[config.mk]
export PLATFORM = ihp-sg13g2
export DESIGN_NAME = operand_fetch_ctrl
export DESIGN_NICKNAME = d
export VERILOG_FILES = /design/src/rtl/operand_fetch_ctrl.sv
export SDC_FILE = /design/constraint.sdc
export NUM_CORES = 1
export LEC_CHECK = 0
export BUFFER_PORTS_ARGS = -buffer_cell sg13g2_buf_4
export CAP_MARGIN = 20
export CORE_MARGIN = 20
export CORE_UTILIZATION = 51
export DETAILED_ROUTE_END_ITERATION = 8
export GPL_ROUTABILITY_DRIVEN = 0
export PLACE_DENSITY = 0.91
export SLEW_MARGIN = 15
export SYNTH_ARGS = -nofsm -noshare
export SYNTH_HDL_FRONTEND = slang
export SYNTH_SLANG_ARGS = --single-unit
export TNS_END_PERCENT = 1
[constraint.sdc]
create_clock -name clk -period 1 [get_ports clk]
set_input_delay 0.1 -clock clk [delete_from_list [all_inputs] [get_ports clk]]
set_output_delay 0.1 -clock clk [all_outputs]
set_load 0.05 [all_outputs]
[src/rtl/operand_fetch_ctrl.sv]
// Operand fetch sequencer: steps the external 4:1 mux select through two sources,
// captures both operands and offers the pair to the ALU. Optional: OPERAND_FETCH_SAME_SRC_BYPASS_EN.
//
// state   | meaning
// IDLE    | waiting for an operand request, instr_ready high
// FETCH_A | Sel = src_a, capture operand A this cycle
// FETCH_B | Sel = latched src_b, capture operand B this cycle
// HOLD    | pair valid, waiting for op_ready
module operand_fetch_ctrl #(
  parameter int DATA_W = 16,
  parameter int SEL_W  = 2
) (
  input  logic              clk,
  input  logic              rst,
  input  logic              instr_valid,
  output logic              instr_ready,
  input  logic [SEL_W-1:0]  src_a,
  input  logic [SEL_W-1:0]  src_b,
  output logic [SEL_W-1:0]  Sel,
  input  logic [DATA_W-1:0] mux_out,
  output logic [DATA_W-1:0] op_a,
  output logic [DATA_W-1:0] op_b,
  output logic              op_valid,
  input  logic              op_ready
);

  typedef enum logic [1:0] {
    IDLE    = 2'd0,
    FETCH_A = 2'd1,
    FETCH_B = 2'd2,
    HOLD    = 2'd3
  } state_t;

  state_t state, state_nxt;

  logic [SEL_W-1:0]  src_b_q, src_b_nxt, sel_nxt;
  logic [DATA_W-1:0] op_a_nxt, op_b_nxt;
  logic              op_valid_nxt;

`ifdef OPERAND_FETCH_SAME_SRC_BYPASS_EN
  logic same_q, same_nxt;
`endif

  always_ff @(posedge clk) begin
    if (rst) state <= IDLE;
    else     state <= state_nxt;
  end

  always_comb begin
    state_nxt = state;
    case (state)
      IDLE:    if (instr_valid) state_nxt = FETCH_A;
`ifdef OPERAND_FETCH_SAME_SRC_BYPASS_EN
      FETCH_A: state_nxt = same_q ? HOLD : FETCH_B;
`else
      FETCH_A: state_nxt = FETCH_B;
`endif
      FETCH_B: state_nxt = HOLD;
      HOLD:    if (op_ready) state_nxt = IDLE;
      default: state_nxt = IDLE;
    endcase
  end

  // Next values for the registered outputs; everything holds unless the state says otherwise.
  always_comb begin
    sel_nxt      = Sel;
    src_b_nxt    = src_b_q;
    op_a_nxt     = op_a;
    op_b_nxt     = op_b;
    op_valid_nxt = op_valid;
`ifdef OPERAND_FETCH_SAME_SRC_BYPASS_EN
    same_nxt     = same_q;
`endif
    case (state)
      IDLE: begin
        if (instr_valid) begin
          sel_nxt   = src_a;
          src_b_nxt = src_b;
`ifdef OPERAND_FETCH_SAME_SRC_BYPASS_EN
          same_nxt  = (src_a == src_b);
`endif
        end
      end
      FETCH_A: begin
        op_a_nxt = mux_out;
`ifdef OPERAND_FETCH_SAME_SRC_BYPASS_EN
        if (same_q) begin
          op_b_nxt     = mux_out;
          op_valid_nxt = 1'b1;
        end else begin
          sel_nxt = src_b_q;
        end
`else
        sel_nxt = src_b_q;
`endif
      end
      FETCH_B: begin
        op_b_nxt     = mux_out;
        op_valid_nxt = 1'b1;
      end
      HOLD: begin
        if (op_ready) op_valid_nxt = 1'b0;
      end
      default: op_valid_nxt = 1'b0;
    endcase
  end

  always_ff @(posedge clk) begin
    if (rst) begin
      Sel      <= '0;
      src_b_q  <= '0;
      op_a     <= '0;
      op_b     <= '0;
      op_valid <= 1'b0;
    end else begin
      Sel      <= sel_nxt;
      src_b_q  <= src_b_nxt;
      op_a     <= op_a_nxt;
      op_b     <= op_b_nxt;
      op_valid <= op_valid_nxt;
    end
  end

`ifdef OPERAND_FETCH_SAME_SRC_BYPASS_EN
  always_ff @(posedge clk) begin
    if (rst) same_q <= 1'b0;
    else     same_q <= same_nxt;
  end
`endif

  assign instr_ready = (state == IDLE);

endmodule

==> summary.md, run 1 <==
| Metric | Value |
|---|---|
| Hold-fix buffers at CTS | `0` |
| Routed Metal2 length | `3.71 mm` |
| Commonest non-fill, non-tap cell in the layout | `buf_4` |
| WL/cell | `23.4 µm` |
| Iteration-0 DRC Markers | `74` |
| DRC | `0` |
| Clock latency on the worst-skew pair | `approximately 0.22 ns` |
| Least-Margin Pin Slew | `0.185 ns` |
| Fin crit share | `a little over nine tenths` |
| Sequential Area | `between 1500 and 2000 µm²` |
| P per Cell Area | `between 700 and 800 nW/µm²` |
| Die Y | `120 µm` |
| PortBufs | `59` |
| Setup TNS | `0 ns` |
| WL Metal3 | `2.97 mm` |
| Starting Density | `54.4%` |
| Share of layout cells above drive strength 1 | `36.1%` |
| Detail Placement HPWL | `5.56 mm` |
| Routed vias/inst | `4.99` |
| Syn_area_per_cell | `18.4 µm²` |
| Inst Count DP | `283` |
| Overflow after GRT | `0` |
| Buf/Inv on CP | `3` |
| Number of antenna-violating nets in the routed design | `0` |
| Synth Flop Type | `dfrbpq_1` |
| FF-to-FF path depth | `5` |
| Final hold vios | `0` |
| Finish-stage setup viols | `0` |
| Slowest CP cell | `dfrbpq_2` |
| Clock Skew | `0.00331 ns` |
| Routed Metal4 length | `204 µm` |
| Clock Path Buffers | `2` |
| MaxCap Viol Count | `0` |
| RSZ-0062 raised after global routing | `false` |
| Leakage | `~120 nW` |
| # diodes | `0` |
| Max stage delay on crit path | `0.21 ns` |
| First-pass GRT wire length | `10.6 mm` |
| CP arrival | `approximately 0.84 ns` |
| Seq/Total Area, Yosys | `between 50% and 60%` |
| Family with the most delay on the worst path | `buffers and inverters` |
| NumNets Final | `~320` |
| Highest Clock Rate | `1.06 GHz` |
| Most frequent cells in the layout | `buf_4 (70), nand2_1 (56), tiehi (39), dfrbpq_1 (37), a21oi_1 (27)` |
| Finished layout cell area | `roughly 4500 µm²` |
| Die Wd | `between 100 and 150 µm` |
| Crit path launch type | `flop` |
| Hold Path Class | `in -> reg` |
| Area of the mapped netlist | `3280 µm²` |
| Full die area | `about 14,000 µm²` |
| Max-fanout violation count | `0` |
| Area post-placement | `4360 µm²` |
| Multi-input logic area | `around 1200 µm²` |
| Placeable Area | `6020 µm²` |
| TritonCTS buffer count | `9` |
| Vias in the first global route | `1,584` |
| CP max FO | `7` |
| Area Growth Syn to Fin | `38.3%` |
| CTS tree | `done` |
| Total wire length | `approximately 6.9 mm` |
| I/O pin count | `60` |
| Fin worst setup slack | `0.0580 ns` |
| Hold depth | `3` |
| Worst setup EP type | `primary output` |
| Overall Global Routing Usage | `6.88%` |
| Initial antenna violation count | `0` |
| WP data required | `0.90 ns` |
| N_taps | `0` |
| Final non-filler cell total | `294` |
| H-tree depth | `3` |
| Synth warn | `1` |
| Slew HR | `92.6%` |
| DR vias | `between 1,000 and 1,500` |
| Fin crit period | `0.942 ns` |
| Post-Synthesis Cells | `178` |
| Status | `finished, final reports clean` |
| DR pass1 iterations | `4` |
| WS Path Type | `reg -> out` |
| Dpl ws | `0.0917 ns` |
| Fin. max-slew vios | `0` |
| Synth Register Bits | `39` |
| Largest net degree at the start of global routing | `9` |
| CTS sink cnt | `39` |
| CP Depth | `4` |
| Yosys cell types | `23` |
| Fillers | `between 200 and 300` |
| Root Buffer | `buf_4` |
| CP Cell Sequence | `buf_4, or2_2, inv_2, buf_8` |
| Row count | `20` |
| Worst VDD drop | `0.0120 V` |
| Clock slew at reported path FFs | `0.04 ns` |
through the flow:
stage | util, % | hold slack (ns) | power [W]
6_report | 75.3 | 0.0427 | 0.00349
5_1_grt | 75.3 | 0.0269 | 0.00361
4_1_cts | 75.1 | 0.0339 | 0.00350
3_3_place_gp | 72.4 | 0.265 | 0.00281
3_5_place_dp | 72.4 | 0.270 | 0.00282
2_1_floorplan | - | 0.198 | 0.00263
cell usage after synthesis (all sizes together), types with 2 or more instances:
master  number  area share [%]
dfrbpq      39              58
nand2b       2            0.89
o21ai        4             1.1
buf         10             5.9
nor2         4            0.89
nand2       66              16
mux2         2             1.2
nand3b       2            0.77
nor2b        2            0.77
or2          2            0.66
inv          3            0.55
nand3        2            0.55
a21oi       37              12
logic make-up (layout without fill, tap and decap cells):
| kind of cell | after synthesis | count (layout) | share of synthesized area [%] |
|---|---|---|---|
| simple gates | 81 | 81 | 20.5 |
| compound gates | 42 | 42 | 13.3 |
| flops | 39 | 39 | 58.3 |
| buf+inv | 13 | 91 | 6.42 |
| mux | 2 | 2 | 1.22 |
| other cells | 1 | 39 | 0.221 |
area by class of cell:
cell class	count	area share, %
timing repair buffer	78	22.8
tie	39	6.24
multi-input combinational	125	25.4
inverter	3	0.400
clock inverter	1	0.120
sequential	39	42.2
clock buffer	9	2.88
layer usage:
metal | global-route usage (%) | vias up | part of all wire [%]
Metal1 | - | 803 | -
Metal2 | 18.2 | 631 | 54
Metal3 | 10.3 | 34 | 43
Metal4 | 0 | 0 | 3.0
Metal5 | 0 | - | 0
repair_timing:
action / in CTS / in global routing
setup buffers: 0 / 1
resized for setup: 6 / 1
setup endpoints to repair: 1 / 1
worst reg2reg max path: cells and delay by family, from the launching register on:
kind                   cells  stage delay, ns
AO/OA/AOI/OAI              1            0.08
buffers and inverters      2            0.29
AND/OR/NAND/NOR            2            0.23
flip-flops                 1            0.21
power by group:
part	switching (W)	internal (W)	total, W
clock network	0.000345	0.000333	0.000678
logic	0.000327	0.000218	0.000546
registers	0.0000367	0.00223	0.00226
total	0.000709	0.00278	0.00349
sequential cells by signal (all words and copies together), names as in the netlist:
| signal | flops |
|---|---|
| op_a | 16 |
| op_b | 16 |
| Sel | 2 |
| src_b_q | 2 |
| state | 2 |
| op_valid | 1 |
path summary, 6_finish.rpt:
check | start | end | slack (ns)
min reg2reg | op_b[2] | op_b[2] | 0.30
max reg2reg | state[1] | op_a[0] | 0.08
min | mux_out[0] | op_a[0] | 0.04
max | state[0] | instr_ready | 0.06
Note: power is estimated with default switching activity, not from simulation.
==> run 2: changes to the inputs <==
- CORE_ASPECT_RATIO: default -> 1.1
==> summary.md, run 2 (same netlist as run 1, synthesis figures left out) <==
| Metric | Value |
|---|---|
| Hold Path Class | `in -> reg` |
| Routed Metal4 length | `148 µm (-27%)` |
| Pint | `0.00278 W (about the same)` |
| WP data required | `0.90 ns (about the same)` |
| Setup bufs post-CTS | `0 (unchanged)` |
| CP Cell Sequence | `buf_4, or2_2, inv_2, buf_8` |
| TritonCTS buffer count | `9 (unchanged)` |
| RSZ-0062 raised after global routing | `false` |
| Placeable Area | `6020 µm² (about the same)` |
| Clock latency on the worst-skew pair | `0.22 ns (about the same)` |
| P_sw | `0.000704 W (-0.71%)` |
| CTS sink cnt | `39 (unchanged)` |
| Max stage delay on crit path | `0.21 ns (about the same)` |
| Max-fanout violation count | `0 (unchanged)` |
| CP Depth | `4 (unchanged)` |
| Hold depth | `2 (-1)` |
| DR vias | `1,484 (+1.1%)` |
| Flop pwr share | `65.0% (about the same)` |
| Area post-placement | `4350 µm² (-0.33%)` |
| DRC | `0 (unchanged)` |
| Buf/Inv on CP | `3 (unchanged)` |
| Setup TNS | `0 ns (unchanged)` |
| CTS tree | `done` |
| Full die area | `14,400 µm² (about the same)` |
| Biggest regs | `op_a (16), op_b (16)` |
| P per Cell Area | `770 nW/µm² (+0.18%)` |
| First-pass GRT wire length | `10.8 mm (+2.0%)` |
| Highest Clock Rate | `1.07 GHz (+0.35%)` |
| Fin crit share | `93.9% (-0.33 points)` |
| Comb pwr share | `15.6% (about the same)` |
| Share of layout cells above drive strength 1 | `36.4% (+0.37 points)` |
| Overall Global Routing Usage | `6.84% (-0.046 points)` |
| Final hold vios | `0 (unchanged)` |
| Die Y | `124 µm (+3.3%)` |
| Row count | `21 (+5.0%)` |
| Iteration-0 DRC Markers | `61 (-18%)` |
| Starting Density | `54.5% (about the same)` |
| Clock share of power | `19.4% (about the same)` |
| Least-Margin Pin Slew | `0.193 ns (+0.00756 ns)` |
| Initial antenna violation count | `0 (unchanged)` |
| Family with the most delay on the worst path | `buffers and inverters` |
| WS Path Type | `reg -> out` |
| Slew HR | `92.3% (-0.30 points)` |
| Sw frac | `20.2% (-0.12 points)` |
| PortBufs | `59 (unchanged)` |
| Number of antenna-violating nets in the routed design | `0 (unchanged)` |
| Leakage | `121 nW (-2.8%)` |
| Clock Path Buffers | `2 (unchanged)` |
| Most frequent cells in the layout | `buf_4 (69), nand2_1 (56), tiehi (39), dfrbpq_1 (37), a21oi_1 (27)` |
| CP arrival | `0.84 ns (about the same)` |
| Routed Metal2 length | `3.72 mm (+0.30%)` |
| DR pass1 iterations | `4 (unchanged)` |
| Fin crit period | `0.939 ns (-0.00330 ns)` |
| Fin. max-slew vios | `0 (unchanged)` |
| H-tree depth | `3 (unchanged)` |
| WL Metal3 | `2.79 mm (-5.9%)` |
| Root Buffer | `buf_4` |
| Detail Placement HPWL | `5.55 mm (-0.19%)` |
| Largest net degree at the start of global routing | `9 (unchanged)` |
| WL/cell | `22.9 µm (-2.2%)` |
| Crit path launch type | `flop` |
| CP max FO | `7 (unchanged)` |
| Commonest non-fill, non-tap cell in the layout | `buf_4` |
| Slowest CP cell | `dfrbpq_2` |
| Clock slew at reported path FFs | `0.04 ns (about the same)` |
| Finished layout cell area | `4520 µm² (-0.28%)` |
| MaxCap Viol Count | `0 (unchanged)` |
| N_taps | `0 (unchanged)` |
| Area Growth Syn to Fin | `37.9%` |
| Finish-stage setup viols | `0 (unchanged)` |
| Status | `finished, final reports clean` |
| Worst VDD drop | `0.00932 V (-22%)` |
| Overflow after GRT | `0 (unchanged)` |
| # diodes | `0 (unchanged)` |
| I/O pin count | `60 (unchanged)` |
| Total wire length | `6.66 mm (-3.2%)` |
| Vias in the first global route | `1,619 (+2.2%)` |
| Reg-to-reg slack, setup | `0.12 ns (+0.04 ns)` |
| NumNets Final | `316 (-0.94%)` |
| Clock Skew | `0.00382 ns (+0.000507 ns)` |
| Worst setup EP type | `primary output` |
| Routed vias/inst | `5.10 (+2.1%)` |
| Die Wd | `116 µm (-3.1%)` |
| FF-to-FF path depth | `4 (-1)` |
## run 2: cell types whose count changed in the layout (fill, tap and decap cells not counted)
cell	delta
buf_8	+1
buf_1	-3
buf_4	-1
## run 2: power by group through the flow
stage | Combinational (W) | Sequential [W] | Clock [W]
after floorplan | 0.000224 | 0.00241 | 0
after global placement | 0.000519 | 0.00228 | 0
after detailed placement | 0.000531 | 0.00229 | 0
after CTS | 0.000540 | 0.00226 | 0.000695
after global routing | 0.000586 | 0.00227 | 0.000754
final | 0.000543 | 0.00226 | 0.000677
## run 2: routing by layer
metal   GRT usage, %  part of all wire (%)
Metal2          18.5                    56
Metal3          9.90                    42
Metal4        0.0329                   2.2
Metal5             0                     0
## run 2: what timing repair did
item                                    4_1_cts  5_1_grt
endpoints found under the setup margin        1        1
hold buffers                                  0        0
cloned                                        0        0
gates resized for setup                       5        2
## run 2: final cells by class
type                       count  area (µm²)
tie                           39         283
multi-input combinational    125        1150
clock inverter                 1        5.44
clock buffer                   9         131
fill                         289        1500
inverter                       3        18.1
timing repair buffer          75        1020
sequential                    39        1910
## run 2: worst paths after layout
kind                 start     endpoint
setup reg to reg  state[1]      op_b[5]
hold reg to reg    op_a[6]      op_a[6]
setup / recovery  state[0]  instr_ready
hold / removal         rst      op_a[6]
## run 2: per-stage QoR
step	power, W	hold slack, ns	setup slack [ns]	cells	utilization [%]
after detailed placement	0.00282	0.262	0.112	281	72.2
final	0.00348	0.0295	0.0613	291	75.1
after global placement	0.00280	0.255	0.153	281	72.2
after global routing	0.00361	0.0140	0.00734	291	75.1
after floorplan	0.00263	0.198	0.165	216	-
after CTS	0.00350	0.0236	0.00333	291	74.9
==> run 3: changes to the inputs <==
- CORE_MARGIN: 20 -> default
==> summary.md, run 3 (same netlist as run 1, synthesis figures left out) <==
| Metric | Value |
|---|---|
| Hold depth | `3 (+1)` |
| Finish-stage setup viols | `0 (unchanged)` |
| CTS tree | `done` |
| Worst setup EP type | `primary output` |
| Clock share of power | `19.3% (about the same)` |
| DR vias | `1,469 (-1.0%)` |
| Area Growth Syn to Fin | `38.6%` |
| WP data required | `0.90 ns (about the same)` |
| WL/cell | `22.0 µm (-4.0%)` |
| Overall Global Routing Usage | `7.20% (+0.36 points)` |
| Most frequent cells in the layout | `buf_4 (70), nand2_1 (56), tiehi (39), dfrbpq_1 (37), a21oi_1 (27)` |
| WS Path Type | `reg -> out` |
| Detail Placement HPWL | `5.27 mm (-5.0%)` |
| First-pass GRT wire length | `10.4 mm (-3.5%)` |
| DR pass1 iterations | `4 (unchanged)` |
| Flop pwr share | `65.1% (about the same)` |
| Die Y | `119 µm (-4.0%)` |
| Setup TNS | `0 ns (unchanged)` |
| Row count | `21 (unchanged)` |
| Fin. max-slew vios | `0 (unchanged)` |
| Number of antenna-violating nets in the routed design | `0 (unchanged)` |
| Starting Density | `54.5% (unchanged)` |
| Clock slew at reported path FFs | `0.04 ns (about the same)` |
| Reg-to-reg slack, setup | `0.16 ns (+0.04 ns)` |
| PortBufs | `59 (unchanged)` |
| Share of layout cells above drive strength 1 | `36.1% (-0.37 points)` |
| Comb pwr share | `15.6% (about the same)` |
| Overflow after GRT | `0 (unchanged)` |
| CP max FO | `7 (unchanged)` |
| NumNets Final | `319 (+0.95%)` |
| Placeable Area | `6020 µm² (unchanged)` |
| Initial antenna violation count | `0 (unchanged)` |
| Total wire length | `6.46 mm (-3.0%)` |
| P_sw | `0.000698 W (-0.83%)` |
| I/O pin count | `60 (unchanged)` |
| # diodes | `0 (unchanged)` |
| Clock Skew | `0.00217 ns (-0.00165 ns)` |
| Root Buffer | `buf_4` |
| Largest net degree at the start of global routing | `9 (unchanged)` |
| Vias in the first global route | `1,596 (-1.4%)` |
| Highest Clock Rate | `1.06 GHz (-0.47%)` |
| Crit path launch type | `flop` |
| Fin crit share | `94.3% (+0.44 points)` |
| N_taps | `0 (unchanged)` |
| CP arrival | `0.84 ns (about the same)` |
| Die Wd | `111 µm (-4.3%)` |
| RSZ-0062 raised after global routing | `false` |
| TritonCTS buffer count | `9 (unchanged)` |
| Worst VDD drop | `0.00488 V (-48%)` |
| Status | `finished, final reports clean` |
| Iteration-0 DRC Markers | `97 (+59%)` |
| Clock Path Buffers | `2 (unchanged)` |
| Commonest non-fill, non-tap cell in the layout | `buf_4` |
| Setup bufs post-CTS | `0 (unchanged)` |
| Clock latency on the worst-skew pair | `0.23 ns (about the same)` |
| Fin crit period | `0.943 ns (+0.00441 ns)` |
| Slew HR | `91.7% (-0.65 points)` |
| Hold Path Class | `in -> reg` |
| Sw frac | `20.1% (-0.13 points)` |
| Leakage | `120 nW (-0.78%)` |
| CTS sink cnt | `39 (unchanged)` |
| MaxCap Viol Count | `0 (unchanged)` |
| DRC | `0 (unchanged)` |
| Full die area | `13,300 µm² (-8.2%)` |
| P per Cell Area | `766 nW/µm² (-0.64%)` |
| Biggest regs | `op_a (16), op_b (16)` |
| Max-fanout violation count | `0 (unchanged)` |
| Hold slack final | `0.0344 ns (+0.00495 ns)` |
| Final hold vios | `0 (unchanged)` |
| H-tree depth | `3 (unchanged)` |
| Least-Margin Pin Slew | `0.209 ns (+0.0162 ns)` |
| FF-to-FF path depth | `4 (unchanged)` |
| Routed vias/inst | `5.00 (-2.0%)` |
| Pint | `0.00278 W (about the same)` |
run 3: final cells by class:
class | count | area [µm²]
tie cells | 39 | 283
clock inverters | 1 | 5.44
flip-flops and latches | 39 | 1910
inverters | 3 | 18.1
fillers | 286 | 1480
clock buffers | 9 | 131
repair buffers | 78 | 1040
multi-input cells | 125 | 1150
run 3: what timing repair did:
item | 4_1_cts | 5_1_grt
hold buffers | 0 | 1
hold endpoints to repair | 0 | 1
endpoints found under the setup margin | 1 | 1
resized for setup | 4 | 3
pin swaps | 0 | 0
run 3: worst max-delay path, stage by stage (launching register included):
cell and delay [ns]:
dfrbpq_2 0.21, buf_4 0.10, or2_2 0.15, inv_2 0.06, buf_8 0.09
run 3: worst paths after layout:
| kind | start | to |
|---|---|---|
| worst max-delay path | state[1] | instr_ready |
| worst min-delay path | mux_out[0] | op_a[0] |
| worst max register to register | state[0] | op_a[6] |
| worst min register to register | op_b[2] | op_b[2] |
run 3: power groups by stage:
stage               registers [W]  clock network [W]  logic (W)
finish                    0.00227           0.000671   0.000541
global route              0.00227           0.000756   0.000583
CTS                       0.00227           0.000685   0.000533
detailed placement        0.00229                  0   0.000530
global placement          0.00228                  0   0.000521
floorplan                 0.00241                  0   0.000224
run 3: metrics by stage:
stage	std cells	util (%)	power, W	setup WS (ns)	cell area, µm²
2_1_floorplan	216	-	0.00263	0.165	3550
3_3_place_gp	283	72.5	0.00280	0.170	4360
3_5_place_dp	283	72.5	0.00282	0.123	4360
4_1_cts	293	74.9	0.00348	0.00501	4510
5_1_grt	294	75.5	0.00361	0.00420	4540
6_report	294	75.5	0.00348	0.0569	4540
run 3: per-layer routing:
| layer | wire, µm | global-route usage, % | vias up |
|---|---|---|---|
| Metal1 | - | - | 807 |
| Metal5 | 0 | 0 | - |
| Metal3 | 2790 | 10.8 | 18 |
| Metal2 | 3610 | 19.0 | 644 |
| Metal4 | 53 | 0 | 0 |
